File: config.mk
export PLATFORM = ihp-sg13g2
export DESIGN_NAME = amo_unit
export DESIGN_NICKNAME = d
export VERILOG_FILES = /design/src/rtl/amo_unit.sv
export SDC_FILE = /design/constraint.sdc
export NUM_CORES = 1
export LEC_CHECK = 0
export BUFFER_PORTS_ARGS = -buffer_cell sg13g2_buf_1
export CORE_ASPECT_RATIO = 1.4
export CORE_MARGIN = 25
export CORE_UTILIZATION = 25
export CTS_CLUSTER_SIZE = 4
export DETAILED_ROUTE_END_ITERATION = 10
export GPL_TIMING_DRIVEN = 0
export SYNTH_ARGS = -nofsm -noshare
export SYNTH_HDL_FRONTEND = slang
export SYNTH_SLANG_ARGS = --single-unit
File: constraint.sdc
create_clock -name clk -period 3 [get_ports clk]
set_clock_uncertainty 0.05 [all_clocks]
set_input_delay 0.3 -clock clk [delete_from_list [all_inputs] [get_ports clk]]
set_output_delay 0.3 -clock clk [all_outputs]
set_load 0.05 [all_outputs]
File: src/rtl/amo_unit.sv
// rtl/amo_unit.sv - RV64A AMO read-modify-write responder; LR/SC built only with AMO_LRSC_EN
module amo_unit #(
    parameter int XLEN = 64
) (
    input  logic            clk,
    input  logic            rst_n,
    input  logic            amo_req,
    input  logic [4:0]      amo_funct5,
    input  logic [2:0]      amo_funct3,
    input  logic [XLEN-1:0] amo_addr,
    input  logic [XLEN-1:0] amo_src,
    output logic [XLEN-1:0] amo_rd,
    output logic            amo_ack,
    output logic            amo_err,
    output logic [XLEN-1:0] b_addr,
    output logic            b_rd,
    output logic            b_wr,
    output logic [7:0]      b_be,
    output logic [XLEN-1:0] b_data_w,
    input  logic [XLEN-1:0] b_data_r,
    input  logic            b_ack,
    input  logic            snp_wr,
    input  logic [XLEN-1:0] snp_addr
);

    localparam logic [4:0] F5_ADD  = 5'b00000;
    localparam logic [4:0] F5_SWAP = 5'b00001;
    localparam logic [4:0] F5_XOR  = 5'b00100;
    localparam logic [4:0] F5_OR   = 5'b01000;
    localparam logic [4:0] F5_AND  = 5'b01100;
    localparam logic [4:0] F5_MIN  = 5'b10000;
    localparam logic [4:0] F5_MAX  = 5'b10100;
    localparam logic [4:0] F5_MINU = 5'b11000;
    localparam logic [4:0] F5_MAXU = 5'b11100;

    typedef enum logic [2:0] {
        S_IDLE,
        S_RD,
        S_WR,
        S_ACK,
        S_DRAIN
    } state_t;

    state_t            state_q, state_d;
    logic [4:0]        f5_q;
    logic              dw_q;
    logic [XLEN-1:2]   addr_q;
    logic [XLEN-1:0]   src_q;
    logic              err_q;
    logic [XLEN-1:0]   old_q;
    logic [XLEN-1:0]   res_q;

    logic              f5_ok;
    logic              req_dw;
    logic              misaligned;
    logic              req_err;
    logic [31:0]       rd_word;
    logic [XLEN-1:0]   old_d;
    logic [XLEN-1:0]   b_s, a_u, b_u;
    logic              lt_s, lt_u;
    logic [XLEN-1:0]   new_val;
    logic [XLEN-1:0]   wdata;
    logic              is_lr, is_sc, resv_hit;

`ifdef AMO_LRSC_EN
    localparam logic [4:0] F5_LR = 5'b00010;
    localparam logic [4:0] F5_SC = 5'b00011;

    logic              resv_v;
    logic [XLEN-1:3]   resv_a;
    logic              lr_done;
    logic [XLEN-1:3]   kill_a;
    logic              unused_snp_lo;

    assign is_lr    = (f5_q == F5_LR);
    assign is_sc    = (f5_q == F5_SC);
    assign resv_hit = resv_v && (resv_a == addr_q[XLEN-1:3]);
    assign lr_done  = (state_q == S_RD) && !err_q && is_lr && b_ack;
    // A snoop racing the completing LR must be compared against the new granule
    assign kill_a   = lr_done ? addr_q[XLEN-1:3] : resv_a;
    assign unused_snp_lo = ^snp_addr[2:0];

    always_ff @(posedge clk or negedge rst_n) begin
        if (!rst_n) begin
            resv_v <= 1'b0;
            resv_a <= '0;
        end else begin
            if (lr_done) begin
                resv_v <= 1'b1;
                resv_a <= addr_q[XLEN-1:3];
            end
            if ((state_q == S_RD) && !err_q && is_sc)
                resv_v <= 1'b0;
            if ((state_q == S_WR) && b_ack && !is_sc && (addr_q[XLEN-1:3] == resv_a))
                resv_v <= 1'b0;
            if (snp_wr && (snp_addr[XLEN-1:3] == kill_a))
                resv_v <= 1'b0;
        end
    end
`else
    logic unused_snp;

    assign is_lr      = 1'b0;
    assign is_sc      = 1'b0;
    assign resv_hit   = 1'b0;
    assign unused_snp = ^{snp_wr, snp_addr};
`endif

    always_comb begin
        f5_ok = 1'b0;
        case (amo_funct5)
            F5_ADD, F5_SWAP, F5_XOR, F5_OR, F5_AND,
            F5_MIN, F5_MAX, F5_MINU, F5_MAXU: f5_ok = 1'b1;
`ifdef AMO_LRSC_EN
            F5_LR, F5_SC: f5_ok = 1'b1;
`endif
            default: f5_ok = 1'b0;
        endcase
    end

    assign req_dw     = (amo_funct3 == 3'b011);
    assign misaligned = req_dw ? (amo_addr[2:0] != 3'b000) : (amo_addr[1:0] != 2'b00);
    assign req_err    = !f5_ok || !((amo_funct3 == 3'b010) || req_dw) || misaligned;

    assign rd_word = addr_q[2] ? b_data_r[63:32] : b_data_r[31:0];
    assign old_d   = dw_q ? b_data_r : {{(XLEN-32){rd_word[31]}}, rd_word};

    // old_q is already sign-extended for W, so only the operand sides need widening
    always_comb begin
        b_s     = dw_q ? src_q : {{(XLEN-32){src_q[31]}}, src_q[31:0]};
        a_u     = dw_q ? old_q : {{(XLEN-32){1'b0}}, old_q[31:0]};
        b_u     = dw_q ? src_q : {{(XLEN-32){1'b0}}, src_q[31:0]};
        lt_s    = $signed(old_q) < $signed(b_s);
        lt_u    = a_u < b_u;
        new_val = src_q;
        case (f5_q)
            F5_ADD:  new_val = old_q + src_q;
            F5_XOR:  new_val = old_q ^ src_q;
            F5_AND:  new_val = old_q & src_q;
            F5_OR:   new_val = old_q | src_q;
            F5_MIN:  new_val = lt_s ? old_q : src_q;
            F5_MAX:  new_val = lt_s ? src_q : old_q;
            F5_MINU: new_val = lt_u ? old_q : src_q;
            F5_MAXU: new_val = lt_u ? src_q : old_q;
            default: new_val = src_q;
        endcase
    end

    assign wdata = dw_q ? new_val : {new_val[31:0], new_val[31:0]};

    always_comb begin
        state_d = state_q;
        b_rd    = 1'b0;
        b_wr    = 1'b0;
        case (state_q)
            S_IDLE: if (amo_req) state_d = S_RD;
            S_RD: begin
                if (err_q) begin
                    state_d = S_ACK;
                end else if (is_sc) begin
                    state_d = resv_hit ? S_WR : S_ACK;
                end else begin
                    b_rd = 1'b1;
                    if (b_ack) state_d = is_lr ? S_ACK : S_WR;
                end
            end
            S_WR: begin
                b_wr = 1'b1;
                if (b_ack) state_d = S_ACK;
            end
            S_ACK:   state_d = S_DRAIN;
            S_DRAIN: if (!amo_req) state_d = S_IDLE;
            default: state_d = S_IDLE;
        endcase
    end

    always_ff @(posedge clk or negedge rst_n) begin
        if (!rst_n) begin
            state_q <= S_IDLE;
            f5_q    <= '0;
            dw_q    <= 1'b0;
            addr_q  <= '0;
            src_q   <= '0;
            err_q   <= 1'b0;
            old_q   <= '0;
            res_q   <= '0;
        end else begin
            state_q <= state_d;
            if ((state_q == S_IDLE) && amo_req) begin
                f5_q   <= amo_funct5;
                dw_q   <= req_dw;
                addr_q <= amo_addr[XLEN-1:2];
                src_q  <= amo_src;
                err_q  <= req_err;
                res_q  <= '0;
            end
            if ((state_q == S_RD) && !err_q) begin
                if (is_sc) begin
                    res_q <= {{(XLEN-1){1'b0}}, !resv_hit};
                end else if (b_ack) begin
                    old_q <= old_d;
                    res_q <= old_d;
                end
            end
        end
    end

    assign b_addr   = {addr_q[XLEN-1:3], 3'b000};
    assign b_data_w = (state_q == S_WR) ? wdata : '0;
    assign b_be     = (state_q != S_WR) ? 8'h00 :
                      dw_q              ? 8'hFF :
                      addr_q[2]         ? 8'hF0 : 8'h0F;
    assign amo_ack  = (state_q == S_ACK);
    assign amo_rd   = amo_ack ? res_q : '0;
    assign amo_err  = amo_ack && err_q;

endmodule

File: ihp-sg13g2_excerpts/config.mk
# From ihp-sg13g2/config.mk (excerpt)
# The design's config.mk overrides what is set with ?=.
export DONT_USE_CELLS += \
sg13g2_lgcp_1 \
sg13g2_sighold \
sg13g2_slgcp_1 \
sg13g2_dfrbp_2
export CORE_MARGIN ?= 17.5
export PLACE_DENSITY ?= 0.65
export MIN_ROUTING_LAYER    ?= Metal2
export MAX_ROUTING_LAYER    ?= Metal5
File: ihp-sg13g2_excerpts/tech.lef
# From ihp-sg13g2/lef/sg13g2_tech.lef (excerpt)
LAYER Metal1
  TYPE ROUTING ;
  DIRECTION HORIZONTAL ;
  PITCH 0.42 ;
  WIDTH 0.16 ;
END Metal1
LAYER Metal2
  TYPE ROUTING ;
  DIRECTION VERTICAL ;
  PITCH 0.48 ;
  WIDTH 0.20 ;
END Metal2
LAYER Metal3
  TYPE ROUTING ;
  DIRECTION HORIZONTAL ;
  PITCH 0.42 ;
  WIDTH 0.20 ;
END Metal3
LAYER Metal4
  TYPE ROUTING ;
  DIRECTION VERTICAL ;
  PITCH 0.48 ;
  WIDTH 0.20 ;
END Metal4
LAYER Metal5
  TYPE ROUTING ;
  DIRECTION HORIZONTAL ;
  PITCH 0.42 ;
  WIDTH 0.20 ;
END Metal5
# From ihp-sg13g2/lef/sg13g2_stdcell.lef (excerpt)
SITE CoreSite
  CLASS CORE ;
  SIZE 0.48 BY 3.78 ;
END CoreSite
File: ihp-sg13g2_excerpts/setRC.tcl
# From ihp-sg13g2/setRC.tcl (excerpt)
# Resistance in kohm and capacitance in pF, per um of wire. Final timing uses extracted values instead.
set_layer_rc -layer Metal2 -resistance 2.53519E-03 -capacitance 1.69121E-04
set_layer_rc -layer Metal3 -resistance 1.54329E-03 -capacitance 1.82832E-04
set_layer_rc -layer Metal4 -resistance 6.31424E-04 -capacitance 1.66454E-04
set_layer_rc -layer Metal5 -resistance 6.84051E-04 -capacitance 8.57431E-05
set_wire_rc -signal -resistance 2.07259E-03 -capacitance 1.73072E-04
set_wire_rc -clock -resistance 2.48603E-03 -capacitance 1.44812E-04
File: ihp-sg13g2_excerpts/cells.lib
/* Parts of the Liberty data used for synthesis and timing (excerpt, values as in the source).
   Cells: for some kinds of gate, the type with the most total area after synthesis of the first
   run. It also covers part of the worst setup path after layout of the first run. Delay tables are
   given for some arcs of that path, cut to the rows and columns near its slews and loads. Of an
   arc's conditions, only those that set its delay on the path are kept. Other cells, attributes and
   tables are omitted. */
/* ihp-sg13g2/lib/sg13g2_stdcell_typ_1p20V_25C.lib */
library (sg13g2_stdcell_typ_1p20V_25C) {
  delay_model : table_lookup;
  capacitive_load_unit (1,pf);
  leakage_power_unit : "1pW";
  time_unit : "1ns";
  voltage_unit : "1V";
  nom_temperature : 25;
  nom_voltage : 1.2;
  operating_conditions (sg13g2_stdcell_typ_1p20V_25C) {
    process : 1;
    temperature : 25;
    voltage : 1.2;
  }
  lu_table_template (TIMING_DELAY_7x7ds1) {
    variable_1 : input_net_transition;
    variable_2 : total_output_net_capacitance;
  }
  cell (sg13g2_a221oi_1) {
    area : 14.5152;
    pin (Y) {
      direction : "output";
      function : "!((A1*A2)+(B1*B2)+C1)";
      timing () {
        related_pin : "B1";
        timing_sense : negative_unate;
        timing_type : combinational;
        when : "(A1 * !A2 * B2 * !C1)";
        cell_rise (TIMING_DELAY_7x7ds1) {
          index_1 ("0.0186, 0.0966");
          index_2 ("0.0234, 0.039, 0.0648, 0.108");
          values ( \
            "0.296232, 0.433787, 0.660945, 1.04095", \
            "0.32595, 0.464102, 0.691878, 1.0722" \
          );
        }
      }
    }
    pin (A1) {
      direction : "input";
      capacitance : 0.00296655;
      rise_capacitance : 0.00294125;
      fall_capacitance : 0.00299185;
    }
    pin (A2) {
      direction : "input";
      capacitance : 0.00300247;
      rise_capacitance : 0.00305076;
      fall_capacitance : 0.00295419;
    }
    pin (B1) {
      direction : "input";
      capacitance : 0.00292453;
      rise_capacitance : 0.00291621;
      fall_capacitance : 0.00293285;
    }
    pin (B2) {
      direction : "input";
      capacitance : 0.00302059;
      rise_capacitance : 0.00308525;
      fall_capacitance : 0.00295594;
    }
    pin (C1) {
      direction : "input";
      capacitance : 0.0028559;
      rise_capacitance : 0.00293337;
      fall_capacitance : 0.00277843;
    }
  }
  cell (sg13g2_buf_1) {
    area : 7.2576;
    cell_leakage_power : 110.317;
    pin (X) {
      direction : "output";
      function : "A";
      timing () {
        related_pin : "A";
        timing_sense : positive_unate;
        timing_type : combinational;
        cell_rise (TIMING_DELAY_7x7ds1) {
          index_1 ("0.0966, 0.174, 0.3294, 0.6408");
          index_2 ("0.001, 0.0234, 0.039, 0.0648, 0.108");
          values ( \
            "0.0829743, 0.149228, 0.192875, 0.26469, 0.385024", \
            "0.103788, 0.170779, 0.214343, 0.286279, 0.406452", \
            "0.132908, 0.202704, 0.246186, 0.317797, 0.437829", \
            "0.172056, 0.249008, 0.292117, 0.363637, 0.483223" \
          );
        }
      }
    }
    pin (A) {
      direction : "input";
      capacitance : 0.00226339;
      rise_capacitance : 0.00229273;
      fall_capacitance : 0.00223405;
    }
  }
  cell (sg13g2_dfrbpq_1) {
    area : 48.9888;
    cell_leakage_power : 510.516;
    pin (Q) {
      direction : "output";
      function : "IQ";
      timing () {
        related_pin : "CLK";
        timing_sense : non_unate;
        timing_type : rising_edge;
        cell_fall (TIMING_DELAY_7x7ds1) {
          index_1 ("0.0186, 0.0966");
          index_2 ("0.001, 0.0234");
          values ( \
            "0.154285, 0.209118", \
            "0.191894, 0.246853" \
          );
        }
      }
    }
    pin (CLK) {
      direction : "input";
      capacitance : 0.00276968;
      rise_capacitance : 0.00296935;
      fall_capacitance : 0.00253673;
    }
    pin (D) {
      direction : "input";
      capacitance : 0.00141962;
      rise_capacitance : 0.00140953;
      fall_capacitance : 0.00142972;
    }
    pin (RESET_B) {
      direction : "input";
      capacitance : 0.00508666;
      rise_capacitance : 0.00509659;
      fall_capacitance : 0.00507838;
    }
    ff (IQ,IQN) {
      clear : "RESET_B'";
      clocked_on : "CLK";
      next_state : "D";
    }
  }
  cell (sg13g2_mux2_1) {
    area : 18.144;
    cell_leakage_power : 246.339;
    pin (X) {
      direction : "output";
      function : "(!S*A0)+(S*A1)";
    }
    pin (A0) {
      direction : "input";
      capacitance : 0.00278055;
      rise_capacitance : 0.00282301;
      fall_capacitance : 0.00273808;
    }
    pin (A1) {
      direction : "input";
      capacitance : 0.00288461;
      rise_capacitance : 0.0029269;
      fall_capacitance : 0.00284232;
    }
    pin (S) {
      direction : "input";
      capacitance : 0.00505031;
      rise_capacitance : 0.00509659;
      fall_capacitance : 0.00500403;
    }
  }
  cell (sg13g2_nor2_1) {
    area : 7.2576;
    pin (Y) {
      direction : "output";
      function : "!(A+B)";
      timing () {
        related_pin : "B";
        timing_sense : negative_unate;
        timing_type : combinational;
        cell_rise (TIMING_DELAY_7x7ds1) {
          index_1 ("0.0966, 0.174");
          index_2 ("0.001, 0.0234, 0.039, 0.0648");
          values ( \
            "0.0583183, 0.203188, 0.293381, 0.442158", \
            "0.0706742, 0.236449, 0.327929, 0.476635" \
          );
        }
      }
    }
    pin (A) {
      direction : "input";
      capacitance : 0.00304068;
      rise_capacitance : 0.00301218;
      fall_capacitance : 0.00306918;
    }
    pin (B) {
      direction : "input";
      capacitance : 0.00291906;
      rise_capacitance : 0.00299277;
      fall_capacitance : 0.00284534;
    }
  }
  cell (sg13g2_o21ai_1) {
    area : 9.072;
    cell_leakage_power : 126.64;
    pin (Y) {
      direction : "output";
      function : "!((A1+A2)*B1)";
      timing () {
        related_pin : "B1";
        timing_sense : negative_unate;
        timing_type : combinational;
        when : "(!A1 * A2)";
        cell_rise (TIMING_DELAY_7x7ds1) {
          index_1 ("0.0186, 0.0966, 0.174, 0.3294");
          index_2 ("0.001, 0.0234");
          values ( \
            "0.0262113, 0.103863", \
            "0.049992, 0.147256", \
            "0.0625123, 0.18345", \
            "0.0802571, 0.241576" \
          );
        }
      }
    }
    pin (A1) {
      direction : "input";
      capacitance : 0.00337155;
      rise_capacitance : 0.00346418;
      fall_capacitance : 0.00327892;
    }
    pin (A2) {
      direction : "input";
      capacitance : 0.0033406;
      rise_capacitance : 0.00352754;
      fall_capacitance : 0.00315366;
    }
    pin (B1) {
      direction : "input";
      capacitance : 0.00320963;
      rise_capacitance : 0.00329962;
      fall_capacitance : 0.00311964;
    }
  }
}
Cells and area after synthesis of the first run, for the excerpt's cell types
{ "synth_cells_by_type": {"columns": ["lib_cell", "n", "total_area_um2"], "rows": [
  ["dfrbpq_1", 264, 12933.0],
  ["o21ai_1", 386, 3501.8],
  ["mux2_1", 174, 3157.1],
  ["buf_1", 281, 2039.4],
  ["a221oi_1", 132, 1916.0],
  ["nor2_1", 243, 1763.6],
  ["types not in the excerpt (34)", 1629, 16238.3],
  ["all cells", 3109, 41549.2]
]} }

Worst setup path after layout of the first run, arc by arc
With extracted wires. A load is pins plus wire; the timer also models wire resistance, so a delay can differ from the table's value at that load.
{ "layout_path_start": {"path_kind": "register to output", "launch_clock_arrival_ns": 0.3347} }
{ "layout_path_arcs": {"columns": ["lib_cell", "arc", "edge_in_out", "wire_delay_in_ns", "in_slew_ns", "fanout", "output_load_pF", "cell_delay_ns"], "rows": [
  ["dfrbpq_1", "CLK -> Q", "rise -> fall", 0.0000, 0.0227, 3, 0.0122, 0.1836],
  ["or2_1", "A -> X", "fall -> fall", 0.0001, 0.0457, 1, 0.0043, 0.1125],
  ["buf_1", "A -> X", "fall -> fall", 0.0000, 0.0315, 2, 0.0202, 0.1055],
  ["buf_1", "A -> X", "fall -> fall", 0.0002, 0.0708, 8, 0.0539, 0.1983],
  ["nor2_1", "B -> Y", "fall -> rise", 0.0012, 0.1708, 3, 0.0257, 0.2485],
  ["buf_1", "A -> X", "rise -> rise", 0.0003, 0.2332, 3, 0.0286, 0.1972],
  ["buf_1", "A -> X", "rise -> rise", 0.0002, 0.1234, 8, 0.0756, 0.3012],
  ["buf_1", "A -> X", "rise -> rise", 0.0015, 0.3108, 3, 0.0313, 0.2208],
  ["buf_1", "A -> X", "rise -> rise", 0.0002, 0.1347, 8, 0.0836, 0.3255],
  ["o21ai_1", "A2 -> Y", "rise -> fall", 0.0044, 0.3435, 1, 0.0090, 0.1471],
  ["o21ai_1", "B1 -> Y", "fall -> rise", 0.0001, 0.0998, 1, 0.0090, 0.0855],
  ["a22oi_1", "A2 -> Y", "rise -> fall", 0.0002, 0.1518, 1, 0.0141, 0.1578],
  ["nor2_1", "B -> Y", "fall -> rise", 0.0003, 0.1681, 1, 0.0081, 0.1214],
  ["a221oi_1", "C1 -> Y", "rise -> fall", 0.0001, 0.1038, 2, 0.0174, 0.1062],
  ["buf_4", "A -> X", "fall -> fall", 0.0004, 0.1398, 1, 0.0327, 0.1358],
  ["a221oi_1", "B1 -> Y", "fall -> rise", 0.0015, 0.0421, 1, 0.0413, 0.4621],
  ["buf_4", "A -> X", "rise -> rise", 0.0019, 0.5642, 1, 0.0551, 0.2871]
]} }
{ "layout_path_end": {"t_arrival_ns": 3.7445, "t_required_ns": 2.6500, "setup_slack_ns": -1.0945} }

==> metrics.json, run 1 <==
{
  "run_status": {"value": "finished with violations"},
  "violations": {"value": "max-fanout violations, negative setup slack"},
  "critical_path.endpoint": {"value": "b_data_w[47]"},
  "crit_start": {"value": "f5_q[0]"},
  "fin_nets": {"value": 4474},
  "seq_area": {"value": 13000, "unit": "um2"},
  "synthMostInstantiatedCell": {"value": "o21ai_1"},
  "worstHoldPathType": {"value": "in2reg"},
  "irDropWorstVdd": {"value": 18900, "unit": "uV"},
  "synth_top_flop_cell": {"value": "dfrbpq_1"},
  "port_buffers": {"value": 403},
  "rsz0062_at_grt": {"value": "true"},
  "post_drt_via_cell_ratio": {"value": 7.13},
  "critPathArrivalTime": {"value": 3740, "unit": "ps"},
  "reg2reg_from": {"value": "dw_q"},
  "drt-initial-drc-count": {"value": 4142},
  "timing_max_transition_violations_final": {"value": 0},
  "dp_hpwl": {"value": 155, "unit": "mm"},
  "ios": {"value": 473},
  "drv_cap": {"value": 0},
  "rows": {"value": 127},
  "period_share": {"value": 1.36},
  "grt_first_pass_wirelength": {"value": 255, "unit": "mm"},
  "clock.fmax": {"value": 0.244, "unit": "GHz"},
  "starting_density_of_the_core": {"value": 0.252},
  "synth_commonest_cells": {"value": "o21ai_1 (386), buf_1 (281), dfrbpq_1 (264), nor2_1 (243), nand2_1 (225)"},
  "synthesis.area": {"value": 41600, "unit": "um2"},
  "proportion_of_synthesized_chip_area_in_sequential_cells": {"value": 0.311},
  "post_synth_num_cell_types": {"value": 40},
  "floorplan.die_area": {"value": 210000, "unit": "um2"},
  "post_drt_wl_per_cell": {"value": 45.8, "unit": "um"},
  "layout-drive-gt1-share": {"value": 0.167},
  "finalCriticalPeriod": {"value": 4090, "unit": "ps"},
  "grt_antenna_before_repair": {"value": 5},
  "wl_metal4": {"value": 34.6, "unit": "mm"},
  "worst_pin_slew": {"value": 608, "unit": "ps"},
  "route.metal3.wl": {"value": 83.8, "unit": "mm"},
  "grt_start_max_net_pins": {"value": 17},
  "kind_of_critical_path": {"value": "reg2out"},
  "setup.worst_path.start_class": {"value": "register"},
  "power_per_cell_area": {"value": 650, "unit": "nW/um2"},
  "setup_viol": {"value": 64},
  "worst_r2r_endpoint": {"value": "dw_q"},
  "drt-metal2-wl": {"value": 72.3, "unit": "mm"},
  "clk_latency": {"value": 330, "unit": "ps"},
  "grt_remaining_overflow": {"value": 0},
  "pre_cts_ws": {"value": -2710, "unit": "ps"},
  "cp-end-kind": {"value": "output port"},
  "dieWidth": {"value": 395, "unit": "um"},
  "multiInputGateArea": {"value": 24100, "unit": "um2"},
  "post_synth_inst_count": {"value": 3109},
  "slew-limit-headroom": {"value": 0.758},
  "finalHoldViolations": {"value": 0},
  "tns": {"value": -47310, "unit": "ps"},
  "track_usage": {"value": 0.114},
  "finalWeightedCongestion": {"value": 0.670},
  "design.core.area": {"value": 165000, "unit": "um2"},
  "synth.avg_cell_area": {"value": 13.4, "unit": "um2"},
  "reg2reg_setup_slack": {"value": 370, "unit": "ps"},
  "dr_total_vias": {"value": 30100},
  "floorplan.die.height": {"value": 532, "unit": "um"},
  "netlist.top_cell.by_area": {"value": "dfrbpq_1"},
  "critical_path_peak_fanout": {"value": 8},
  "antenna_violating_nets_post_route": {"value": 0},
  "drc": {"value": 0},
  "synth_top_area_cells": {"value": "dfrbpq_1 (31%), o21ai_1 (8.4%), mux2_1 (7.6%), buf_1 (4.9%), a21oi_1 (4.7%)"},
  "holdPathStages": {"value": 2},
  "nWellTaps": {"value": 0},
  "max_fanout_violation_count": {"value": 2},
  "cellLeakagePower": {"value": 7160, "unit": "nW"},
  "cts_tree": {"value": "built"},
  "final.fill_count": {"value": 10600},
  "antenna_cells_inserted": {"value": 0},
  "ys_ff_latch": {"value": 264},
  "timing.final.ws_setup": {"value": -1090, "unit": "ps"},
  "growth_of_design_area_from_synthesis_to_finish": {"value": 40.0, "unit": "%"},
  "cts.reportedPaths.clkPinSlew": {"value": 20, "unit": "ps"},
  "synth_largest_type_area_fraction": {"value": 0.311},
  "routed_wl": {"value": 193, "unit": "mm"},
  "ys.warnings.count": {"value": 1},
  "root_buffer": {"value": "buf_16"},
  "detailedRoute.firstPassIterationCount": {"value": 5},
  "numClockSinks": {"value": 264},
  "vias_in_the_first_global_route": {"value": 27500},
  "clock_path_buffers": {"value": 3},
  "cts.htree.levels": {"value": 4},
  "critPathRequiredTime": {"value": 2650, "unit": "ps"},
  "number_of_cells_on_the_worst_reg_to_reg_path": {"value": 16},
  "cts_made_buffers": {"value": 83}
}
==> cell type report <==
type / instances / area share
tie: 3 / 0.000374
sequential: 264 / 0.223
clock buffer: 97 / 0.0756
inverter: 151 / 0.0146
multi-input combinational: 2251 / 0.415
buffer: 427 / 0.0790
timing repair buffer: 1024 / 0.193
==> routing by layer <==
layer   GRT usage  share of wire  vias to the layer above
Metal1          -              -                    13100
Metal2      0.240           0.37                    13700
Metal3      0.180           0.43                     3019
Metal4     0.0427           0.18                      296
Metal5    0.00224          0.013                        -
==> worst max-delay path, stage by stage (launching register included) <==
cell and delay [ps]:
dfrbpq_1 180, or2_1 110, buf_1 110, buf_1 200
nor2_1 250, buf_1 200, buf_1 300, buf_1 220
buf_1 330, o21ai_1 150, o21ai_1 90, a22oi_1 160
nor2_1 120, a221oi_1 110, buf_4 140, a221oi_1 460
buf_4 290
==> metrics by stage <==
stage | std cells | hold WS (ps) | instance area, um2 | total power [W] | utilization
floorplan | 3111 | 227 | 41600 | 0.0188 | -
global placement | 3514 | 239 | 44500 | 0.0241 | 0.270
detailed placement | 3801 | 241 | 46600 | 0.0250 | 0.282
CTS | 4136 | 0.159 | 56700 | 0.0356 | 0.343
global route | 4217 | 0.141 | 58200 | 0.0390 | 0.353
finish | 4217 | 97.8 | 58200 | 0.0378 | 0.353
==> layout by cell type (no fill, tap or decap), drive strengths merged, types with 66 or more instances in the layout <==
cell and count:
a221oi 132, nand2b 86, inv 151, a21oi 221, nand3 66, a21o 152, nand2 226, nor2 247
xnor2 77, buf 1538, dfrbpq 264, and2 122, o21ai 386, mux2 174
==> worst min-delay path by stage <==
stage                             from    endpoint  slack (ps)
after floorplan              res_q[63]   res_q[63]         230
after global placement       res_q[24]   res_q[24]         240
after detailed placement     res_q[31]   res_q[31]         240
after CTS                 amo_addr[11]  addr_q[11]         0.2
after global routing       amo_addr[5]   addr_q[5]         0.1
final                      amo_addr[3]   addr_q[3]         100
==> cell families (layout without fill, tap and decap cells) <==
kind of cell    after synthesis  count (layout)  synth area share
simple gates               1012            1012             0.212
compound gates              954             954             0.242
buf+inv                     593            1699             0.120
flops                       264             264             0.311
mux                         174             174            0.0760
xor+xnor                    111             111            0.0388
other cells                   1               3          0.000175
==> state kept, by name (all words and copies together) (netlist names) <==
register / count
dw_q: 1
old_q: 64
res_q: 64
state_q: 3
err_q: 1
f5_q: 5
addr_q: 62
src_q: 64
==> repair_timing <==
action	4_1_cts	5_1_grt
setup buffers	250	101
pin swaps	189	147
endpoints found under the setup margin	145	67
cloned	0	0
hold buffers	4	6
resized for setup	588	160
endpoints found under the hold margin	4	6
==> report_power, final <==
group | internal (W) | switching (W)
logic | 0.0103 | 0.0140
clock network | 0.00467 | 0.00172
registers | 0.00666 | 0.000437
total | 0.0216 | 0.0162
No activity file was read; power rests on OpenSTA's default activity.
==> run 2: changes to the inputs <==
- ABC_CLOCK_PERIOD_IN_PS: not set -> 3000
- SKIP_LAST_GASP: not set -> 1
- SLEW_MARGIN: not set -> 20
==> metrics.json, run 2 (synthesis results as in run 1) <==
{
  "reg.largest.list": {"value": "old_q x64, res_q x64, src_q x64"},
  "worst_pin_slew": {"value": 585, "unit": "ps"},
  "drv_cap": {"value": 0},
  "track_usage": {"value": 0.114},
  "antenna_violating_nets_post_route": {"value": 0},
  "grt-busiest-layer": {"value": "Metal2"},
  "finalCoreUtilization": {"value": 0.353},
  "tns": {"value": -47330, "unit": "ps"},
  "critical_path_peak_fanout": {"value": 7},
  "floorplan.die.height": {"value": 532, "unit": "um"},
  "floorplan.die_area": {"value": 210000, "unit": "um2"},
  "grt_start_max_net_pins": {"value": 17},
  "rows": {"value": 127},
  "drt-initial-drc-count": {"value": 4060},
  "cts.htree.levels": {"value": 4},
  "metal3_usage": {"value": 0.181},
  "starting_density_of_the_core": {"value": 0.252},
  "clk_latency": {"value": 340, "unit": "ps"},
  "power_per_cell_area": {"value": 647, "unit": "nW/um2"},
  "drc": {"value": 0},
  "dieWidth": {"value": 395, "unit": "um"},
  "finalCriticalPeriod": {"value": 3950, "unit": "ps"},
  "critPathArrivalTime": {"value": 3600, "unit": "ps"},
  "finalWeightedCongestion": {"value": 0.670},
  "kind_of_critical_path": {"value": "reg2out"},
  "cp-end-kind": {"value": "output port"},
  "slowest_stage": {"value": "a221oi_1"},
  "post_drt_via_cell_ratio": {"value": 7.13},
  "fin_hold_ws": {"value": 93.8, "unit": "ps"},
  "grt_remaining_overflow": {"value": 0},
  "vias_in_the_first_global_route": {"value": 27600},
  "detailedRoute.firstPassIterationCount": {"value": 5},
  "groute.layer.metal4.usage": {"value": 0.0438},
  "mostFrequentLayoutCell": {"value": "buf_1"},
  "root_buffer": {"value": "buf_16"},
  "cts_tree": {"value": "built"},
  "setup_viol": {"value": 64},
  "irDropWorstVdd": {"value": 13600, "unit": "uV"},
  "grt_use_metal2": {"value": 0.239},
  "wl_metal4": {"value": 33.3, "unit": "mm"},
  "critical_path.top_delay_family": {"value": "buffers and inverters"},
  "routed_wl": {"value": 192, "unit": "mm"},
  "slew-limit-headroom": {"value": 0.767},
  "grt_first_pass_wirelength": {"value": 255, "unit": "mm"},
  "period_share": {"value": 1.32},
  "finalHoldViolations": {"value": 0},
  "rsz0062_at_grt": {"value": "true"},
  "reg2reg_setup_slack": {"value": 350, "unit": "ps"},
  "dp_hpwl": {"value": 155, "unit": "mm"},
  "numClockSinks": {"value": 264},
  "route.metal3.wl": {"value": 83.1, "unit": "mm"},
  "worstHoldPathType": {"value": "in2reg"},
  "dr_total_vias": {"value": 30100},
  "post_drt_wl_per_cell": {"value": 45.5, "unit": "um"},
  "clock_path_buffers": {"value": 3},
  "fin_nets": {"value": 4482},
  "drt-metal2-wl": {"value": 72.8, "unit": "mm"},
  "nWellTaps": {"value": 0},
  "clock.fmax": {"value": 0.253, "unit": "GHz"},
  "timing.final.ws_setup": {"value": -949, "unit": "ps"},
  "layout_common_cells": {"value": "buf_1 (988), o21ai_1 (386), dfrbpq_1 (249)"},
  "critPathRequiredTime": {"value": 2650, "unit": "ps"},
  "max_fanout_violation_count": {"value": 2},
  "p_total": {"value": 0.0377, "unit": "W"},
  "violations": {"value": "max-fanout violations, negative setup slack"},
  "antenna_cells_inserted": {"value": 0},
  "setup.worst_path.start_class": {"value": "register"},
  "timing_max_transition_violations_final": {"value": 0},
  "cpMostUsedCell": {"value": "buf_2"},
  "cellLeakagePower": {"value": 7160, "unit": "nW"},
  "cts.reportedPaths.clkPinSlew": {"value": 20, "unit": "ps"},
  "run_status": {"value": "finished with violations"},
  "placed_cells_incl_taps": {"value": 3801},
  "ios": {"value": 473},
  "worst_stage_delay_on_the_critical_path": {"value": 190, "unit": "ps"},
  "port_buffers": {"value": 403},
  "cts_made_buffers": {"value": 83},
  "grt_antenna_before_repair": {"value": 5},
  "layout-drive-gt1-share": {"value": 0.164},
  "finalNonFillerCells": {"value": 4225},
  "critical_path_buf_inv_count": {"value": 14},
  "design.core.area": {"value": 165000, "unit": "um2"},
  "growth_of_design_area_from_synthesis_to_finish": {"value": 40.1, "unit": "%"}
}
run 2: cell type report:
| cell class | instances | area [um2] |
|---|---|---|
| inverter | 151 | 842 |
| buffer | 426 | 4550 |
| tie | 3 | 21.8 |
| timing repair buffer | 1033 | 11300 |
| sequential | 264 | 13000 |
| clock buffer | 97 | 4400 |
| multi-input combinational | 2251 | 24100 |
| fill | 10600 | 107000 |
run 2: power breakdown:
| part | total, W | switching [W] | internal [W] |
|---|---|---|---|
| Combinational | 0.0242 | 0.0139 | 0.0102 |
| Sequential | 0.00710 | 0.000440 | 0.00666 |
| Clock | 0.00639 | 0.00171 | 0.00467 |
| Total | 0.0377 | 0.0161 | 0.0216 |
run 2: final timing paths:
| kind | startpoint | end | cells after the start |
|---|---|---|---|
| worst max-delay path | old_q[28] | b_data_w[57] | 26 |
| worst min-delay path | amo_src[47] | src_q[47] | 2 |
| worst max register to register | dw_q | res_q[46] | 17 |
| worst min register to register | res_q[17] | res_q[17] | 2 |
| max in group asynchronous | rst_n | addr_q[14] | 7 |
| min in group asynchronous | rst_n | addr_q[4] | 3 |
run 2: worst reg2reg max path, stage by stage (launching register included):
cell	delay [ps]
dfrbpq_2	200
buf_8	80
buf_16	70
buf_16	70
buf_16	70
buf_8	80
buf_16	80
buf_8	80
buf_8	90
buf_8	90
buf_16	80
buf_1	230
buf_1	430
buf_1	200
buf_1	200
a21oi_1	110
nor2_1	200
a21o_1	130
run 2: metrics by stage:
stage,area [um2],setup WS [ps]
3_5_place_dp,46600,-2710
2_1_floorplan,41600,126
3_3_place_gp,44500,-4520
6_report,58200,-949
4_1_cts,56300,-921
5_1_grt,58200,-1180
run 2: what timing repair did:
action	in CTS	in global routing
endpoints found under the hold margin	4	10
hold buffers	4	10
resized for setup	551	199
gates cloned	0	0
pin swaps	187	153
setup buffers	250	112
setup endpoints to repair	145	67
run 2: metal layers:
metal	up-vias	part of all wire
Metal1	13200	-
Metal2	13700	0.38
Metal3	2902	0.43
Metal4	355	0.17
Metal5	-	0.016
